File: src/rtl/issue_queue_pkg.sv
// Shared constants and micro-op encodings for the out-of-order issue path.
// The constants give the default widths of the issue queue parameters.
package issue_queue_pkg;

  localparam int TYPE_BIT      = 6;
  localparam int ROB_INDEX_BIT = 4;
  localparam int XLEN          = 32;

  // Bit 4 separates branch compares from plain ALU operations.
  typedef enum logic [TYPE_BIT-1:0] {
    UOP_ADD  = 6'd0,
    UOP_SUB  = 6'd1,
    UOP_AND  = 6'd2,
    UOP_OR   = 6'd3,
    UOP_XOR  = 6'd4,
    UOP_SLL  = 6'd5,
    UOP_SRL  = 6'd6,
    UOP_SRA  = 6'd7,
    UOP_SLT  = 6'd8,
    UOP_SLTU = 6'd9,
    UOP_BEQ  = 6'd16,
    UOP_BNE  = 6'd17,
    UOP_BLT  = 6'd18,
    UOP_BGE  = 6'd19,
    UOP_BLTU = 6'd20,
    UOP_BGEU = 6'd21
  } uop_e;

  function automatic logic is_branch(input logic [TYPE_BIT-1:0] op);
    return op[4];
  endfunction

endpackage

File: src/rtl/iq_age_select.sv
// Oldest-ready picker: grants the ready entry that no other ready entry is older than.
// age[i*DEPTH+j] = 1 means entry i is older than entry j.
module iq_age_select #(
  parameter int DEPTH = 8
) (
  input  logic [DEPTH-1:0]       ready,
  input  logic [DEPTH*DEPTH-1:0] age,
  output logic [DEPTH-1:0]       grant,
  output logic                   any_grant
);
  import issue_queue_pkg::*;

  always_comb begin
    grant = '0;
    for (int i = 0; i < DEPTH; i++) begin
      grant[i] = ready[i];
      for (int j = 0; j < DEPTH; j++) begin
        if (ready[j] && age[j*DEPTH + i]) grant[i] = 1'b0;
      end
    end
  end

  assign any_grant = |ready;

endmodule

File: src/rtl/issue_queue.sv
// Age-ordered issue queue: holds micro-ops until both operands arrive over the CDBs,
// then issues the oldest ready one through a registered valid/ready port.
module issue_queue #(
  parameter int DEPTH   = 8,
  parameter int TAG_W   = issue_queue_pkg::ROB_INDEX_BIT,
  parameter int OP_W    = issue_queue_pkg::TYPE_BIT,
  parameter int XLEN    = issue_queue_pkg::XLEN,
  parameter int NUM_CDB = 2
) (
  input  logic                     clk_in,
  input  logic                     rst_in,
  input  logic                     rdy_in,
  input  logic                     flush,
  input  logic                     ins_valid,
  output logic                     ins_ready,
  input  logic [OP_W-1:0]          ins_op,
  input  logic [TAG_W-1:0]         ins_rob_id,
  input  logic [XLEN-1:0]          ins_v1,
  input  logic [XLEN-1:0]          ins_v2,
  input  logic [TAG_W-1:0]         ins_q1,
  input  logic [TAG_W-1:0]         ins_q2,
  input  logic                     ins_has_dep1,
  input  logic                     ins_has_dep2,
  input  logic [NUM_CDB-1:0]       cdb_valid,
  input  logic [NUM_CDB*TAG_W-1:0] cdb_tag,
  input  logic [NUM_CDB*XLEN-1:0]  cdb_val,
  output logic                     iss_valid,
  input  logic                     iss_ready,
  output logic [OP_W-1:0]          iss_op,
  output logic [TAG_W-1:0]         iss_rob_id,
  output logic [XLEN-1:0]          iss_v1,
  output logic [XLEN-1:0]          iss_v2,
  output logic [$clog2(DEPTH):0]   occupancy
);
  import issue_queue_pkg::*;

  localparam int IDX_W = $clog2(DEPTH);
  localparam int OCC_W = IDX_W + 1;

  logic [DEPTH-1:0]       ent_vld, ent_dep1, ent_dep2;
  logic [OP_W-1:0]        ent_op  [DEPTH];
  logic [TAG_W-1:0]       ent_rob [DEPTH];
  logic [TAG_W-1:0]       ent_q1  [DEPTH];
  logic [TAG_W-1:0]       ent_q2  [DEPTH];
  logic [XLEN-1:0]        ent_v1  [DEPTH];
  logic [XLEN-1:0]        ent_v2  [DEPTH];
  logic [DEPTH*DEPTH-1:0] age;

  logic [XLEN:0]    wake1 [DEPTH];
  logic [XLEN:0]    wake2 [DEPTH];
  logic [XLEN:0]    cap1, cap2;
  logic [DEPTH-1:0] rdy_vec, grant;
  logic             any_grant, advance, issue_fire, insert;
  logic [IDX_W-1:0] sel_idx, ins_idx;
  logic [OCC_W-1:0] occ_next;
  logic             vld_p1;

  // Returns {hit, value}; the lowest matching channel wins if tags collide.
  function automatic logic [XLEN:0] cdb_match(
    input logic [TAG_W-1:0]         tag,
    input logic [NUM_CDB-1:0]       bus_vld,
    input logic [NUM_CDB*TAG_W-1:0] bus_tag,
    input logic [NUM_CDB*XLEN-1:0]  bus_val
  );
    logic [XLEN:0] hit;
    hit = '0;
    for (int c = NUM_CDB-1; c >= 0; c--) begin
      if (bus_vld[c] && bus_tag[c*TAG_W +: TAG_W] == tag)
        hit = {1'b1, bus_val[c*XLEN +: XLEN]};
    end
    return hit;
  endfunction

  for (genvar g = 0; g < DEPTH; g++) begin : g_wake
    assign wake1[g]   = cdb_match(ent_q1[g], cdb_valid, cdb_tag, cdb_val);
    assign wake2[g]   = cdb_match(ent_q2[g], cdb_valid, cdb_tag, cdb_val);
    assign rdy_vec[g] = ent_vld[g] & ~ent_dep1[g] & ~ent_dep2[g];
  end

  assign cap1 = cdb_match(ins_q1, cdb_valid, cdb_tag, cdb_val);
  assign cap2 = cdb_match(ins_q2, cdb_valid, cdb_tag, cdb_val);

  iq_age_select #(.DEPTH(DEPTH)) u_select (
    .ready     (rdy_vec),
    .age       (age),
    .grant     (grant),
    .any_grant (any_grant)
  );

  always_comb begin
    sel_idx = '0;
    ins_idx = '0;
    for (int i = DEPTH-1; i >= 0; i--) begin
      if (!ent_vld[i]) ins_idx = IDX_W'(i);
      if (grant[i])    sel_idx = IDX_W'(i);
    end
  end

  assign insert     = ins_valid & ins_ready;
  assign advance    = ~vld_p1 | iss_ready;
  assign issue_fire = advance & any_grant;
  assign occ_next   = occupancy + OCC_W'(insert) - OCC_W'(issue_fire);
  assign iss_valid  = vld_p1;

  // Entry payload and operand wake-up; validity is tracked separately below.
  always_ff @(posedge clk_in) begin
    if (rdy_in) begin
      for (int i = 0; i < DEPTH; i++) begin
        if (ent_dep1[i] && wake1[i][XLEN]) begin
          ent_dep1[i] <= 1'b0;
          ent_v1[i]   <= wake1[i][XLEN-1:0];
        end
        if (ent_dep2[i] && wake2[i][XLEN]) begin
          ent_dep2[i] <= 1'b0;
          ent_v2[i]   <= wake2[i][XLEN-1:0];
        end
      end
      if (insert) begin
        ent_op[ins_idx]   <= ins_op;
        ent_rob[ins_idx]  <= ins_rob_id;
        ent_q1[ins_idx]   <= ins_q1;
        ent_q2[ins_idx]   <= ins_q2;
        ent_dep1[ins_idx] <= ins_has_dep1 & ~cap1[XLEN];
        ent_dep2[ins_idx] <= ins_has_dep2 & ~cap2[XLEN];
        ent_v1[ins_idx]   <= (ins_has_dep1 & cap1[XLEN]) ? cap1[XLEN-1:0] : ins_v1;
        ent_v2[ins_idx]   <= (ins_has_dep2 & cap2[XLEN]) ? cap2[XLEN-1:0] : ins_v2;
      end
    end
  end

  // Stage p1: issue register, loaded from the granted entry as it is freed.
  always_ff @(posedge clk_in) begin
    if (rst_in || flush) begin
      ent_vld    <= '0;
      age        <= '0;
      vld_p1     <= 1'b0;
      iss_op     <= '0;
      iss_rob_id <= '0;
      iss_v1     <= '0;
      iss_v2     <= '0;
      occupancy  <= '0;
      ins_ready  <= 1'b1;
    end else if (rdy_in) begin
      if (issue_fire) ent_vld[sel_idx] <= 1'b0;
      if (insert) begin
        ent_vld[ins_idx] <= 1'b1;
        for (int j = 0; j < DEPTH; j++) begin
          age[int'(ins_idx)*DEPTH + j] <= 1'b0;
          age[j*DEPTH + int'(ins_idx)] <= ent_vld[j];
        end
      end
      if (advance) begin
        vld_p1 <= any_grant;
        if (any_grant) begin
          iss_op     <= ent_op[sel_idx];
          iss_rob_id <= ent_rob[sel_idx];
          iss_v1     <= ent_v1[sel_idx];
          iss_v2     <= ent_v2[sel_idx];
        end
      end
      occupancy <= occ_next;
      ins_ready <= (occ_next < OCC_W'(DEPTH));
    end
  end

endmodule

File: config.mk
export PLATFORM = ihp-sg13g2
export DESIGN_NAME = issue_queue
export DESIGN_NICKNAME = d
export VERILOG_FILES = /design/src/rtl/issue_queue_pkg.sv /design/src/rtl/iq_age_select.sv /design/src/rtl/issue_queue.sv
export SDC_FILE = /design/constraint.sdc
export NUM_CORES = 2
export LEC_CHECK = 0
export BUFFER_PORTS_ARGS = -buffer_cell sg13g2_buf_2
export CAP_MARGIN = 20
export CELL_PAD_IN_SITES_DETAIL_PLACEMENT = 0
export CELL_PAD_IN_SITES_GLOBAL_PLACEMENT = 1
export CORE_ASPECT_RATIO = 1.2
export CORE_MARGIN = 20
export CORE_UTILIZATION = 54
export DETAILED_ROUTE_END_ITERATION = 8
export GPL_TIMING_DRIVEN = 0
export PLACE_DENSITY = 0.95
export SETUP_SLACK_MARGIN = 0.5
export SYNTH_ARGS = -nofsm -noshare
export SYNTH_HDL_FRONTEND = slang
export SYNTH_SLANG_ARGS = --single-unit
export TNS_END_PERCENT = 5
File: constraint.sdc
create_clock -name clk_in -period 3.9 [get_ports clk_in]
set_clock_uncertainty 0.1 [all_clocks]
set_input_delay 0.585 -clock clk_in [delete_from_list [all_inputs] [get_ports clk_in]]
set_output_delay 0.585 -clock clk_in [all_outputs]
set_load 0.05 [all_outputs]
==> impl_metrics.json <==
{
  "path_class": "reg2reg",
  "wl_mm": 364,
  "via_per_inst": 7.26,
  "grt_setup_unrepaired": "true",
  "cts_htree_levels": 4,
  "cap_violations": 0,
  "post_synth_instance_area_um2": 93900,
  "hpwl_mm": 299,
  "p_per_area_nw_per_um2": 195,
  "crit_top_cell": "buf_1",
  "row_count": 120,
  "metal4_wirelength_mm": 71.4,
  "fin_nets": 8120,
  "wl_metal2_mm": 140,
  "fp.dieH_um": 497,
  "final_cell_mix": "999 x buf_1, 850 x a21oi_1, 824 x dfrbpq_1, 824 x tiehi, 686 x nand2_1",
  "avgSynthCellArea_um2": 15.2,
  "die_area_um2": 209000,
  "drtAntennaViolNets": 0,
  "wl_metal3_mm": 147,
  "cts_setup_buffers": 0,
  "drv_slew": 0,
  "first_pass_iters": 5,
  "drv_fanout": 1,
  "slew_headroom": 0.712,
  "clk_latency_ps": 370,
  "ys_types": 40,
  "setup_viol": 0,
  "hold_violations": 0,
  "ioPinCount": 244,
  "clockBufferDepth": 3,
  "placed_cells": 7834,
  "drc_errors": 0,
  "slowest_delay_ps": 430,
  "tightest_slew_ps": 721,
  "pre_cts_ws_ps": 21.1,
  "drt_iter0_markers": 7009,
  "tap_cells": 0,
  "die-width_um": 421,
  "tritoncts": "built",
  "cts_made_buffers": 120,
  "grt_pass1_vias": 53100,
  "area_growth_pct": 19.3,
  "start_util": 0.545,
  "p_leak_nw": 4380,
  "ys_warn_count": 1,
  "crit_path_top_delay_cell": "buf_1",
  "grt_max_degree": 17,
  "path_clk_slew_ps": 30,
  "cts_root_buf": "buf_16",
  "cts.sinks": 824,
  "synth_flop_cell": "dfrbpq_1",
  "antenna_found_initial": 2,
  "synthCells": 6185,
  "wire_per_inst_um": 45.7,
  "min_period_ps": 3450,
  "ys_seq_area_frac": 0.430,
  "overflow": 0,
  "timing.fmax_mhz": 290,
  "failed_checks": "fanout limit",
  "whs_ps": 178,
  "grt_first_pass_wirelength_mm": 491,
  "arrival_ps": 3580,
  "setup_ws_ps": 455,
  "stdcell_count": 7964,
  "fin_setup_tns_ps": 0,
  "hold_path.class": "reg2reg",
  "critPathLaunchType": "flop",
  "layout_commonest_cell": "buf_1",
  "grt_util_all_layers": 0.217,
  "required_ps": 4030,
  "core_area_um2": 172000,
  "portBuffers": 150,
  "gp_congestion": 0.610,
  "crit_chain": "buf_8, buf_1, buf_8, buf_1, nand3_1, and4_1, and2_1, a221oi_1, or2_1, buf_4, buf_8, buf_1, buf_4, buf_1, a221oi_1, a221oi_1, a21oi_2",
  "status": "finished with violations",
  "drive_gt1_frac": 0.112,
  "cp_max_fo": 8,
  "timing.final.crit_share": 0.883,
  "ir_drop_mv": 5.46,
  "end_kind": "flop",
  "num_vias": 57800,
  "synth.ff_latch_count": 824
}
==> final timing paths <==
| check | from | end | slack [ps] | cells past startpoint |
|---|---|---|---|---|
| setup / recovery | ent_vld[6] | iss_v2[13] | 450 | 17 |
| setup reg to reg | ent_vld[6] | iss_v2[13] | 450 | 17 |
| hold reg to reg | age[18] | age[18] | 180 | 1 |
| hold / removal | age[18] | age[18] | 180 | 1 |
==> cell usage after synthesis, types with 75 or more instances <==
library cell,number,area (um2)
nand2b_1,80,726
o21ai_1,639,5800
nand3_1,146,1320
buf_2,334,3030
a21o_1,75,953
a221oi_1,226,3280
buf_1,329,2390
dfrbpq_1,824,40400
a22oi_1,368,3990
buf_4,123,1790
nor2b_1,208,1890
a21oi_1,850,7710
nor2_1,482,3500
nand2_1,686,4980
mux2_1,248,4500
nand3b_1,79,1000
xor2_1,110,1600
==> report_power, final <==
part           internal, W  total [W]  switching [W]
clock network      0.00480    0.00755        0.00275
logic             0.000661    0.00197        0.00131
registers           0.0122     0.0124       0.000209
==> cell families after synthesis <==
family          count (synthesis)  synth area share
xor+xnor                      150            0.0232
other cells                     1         0.0000773
simple gates                 1844             0.164
buf+inv                       911            0.0963
flops                         824             0.430
compound gates               2207             0.239
mux                           248            0.0479
==> sequential cells by signal, summed over array words and instances, names as in the netlist, 6 cells and up <==
signal and cells:
iss_op 6, ent_vld 8, age 64, ent_op 48
ent_q2 32, ent_v1 256, ent_dep2 8, iss_v1 32
ent_rob 32, ent_q1 32, iss_v2 32, ent_v2 256
ent_dep1 8
==> stage by stage <==
stage / total power, W / area [um2] / util
detailed placement: 0.0143 / 106000 / 0.616
global route: 0.0222 / 112000 / 0.650
CTS: 0.0217 / 112000 / 0.650
global placement: 0.0141 / 101000 / 0.587
finish: 0.0219 / 112000 / 0.650
floorplan: 0.0136 / 99900 / -
==> critical path, delay by kind of cell (launching register included) <==
kind	cells	cell delay [ps]
buf+inv	9	1770
flops	1	200
compound gates	4	770
simple gates	4	470
==> layer usage <==
layer / track usage / share of wire
Metal5: 0.00826 / 0.017
Metal2: 0.466 / 0.38
Metal3: 0.320 / 0.40
Metal4: 0.0939 / 0.20
==> layout make-up <==
class / instances / area, um2
Clock buffer: 129 / 5850
Fill cell: 8929 / 60400
Timing Repair Buffer: 826 / 6280
Buffer: 841 / 8650
Tie cell: 824 / 5980
Antenna cell: 1 / 5.44
Multi-Input combinational cell: 4449 / 44500
Sequential cell: 824 / 40400
Inverter: 70 / 388
==> timing repair <==
| action | 4_1_cts | 5_1_grt |
|---|---|---|
| hold buffers | 0 | 0 |
| gates resized for setup | 2 | 5 |
| setup endpoints to repair | 37 | 126 |
Power figures use the tool's default switching activity.
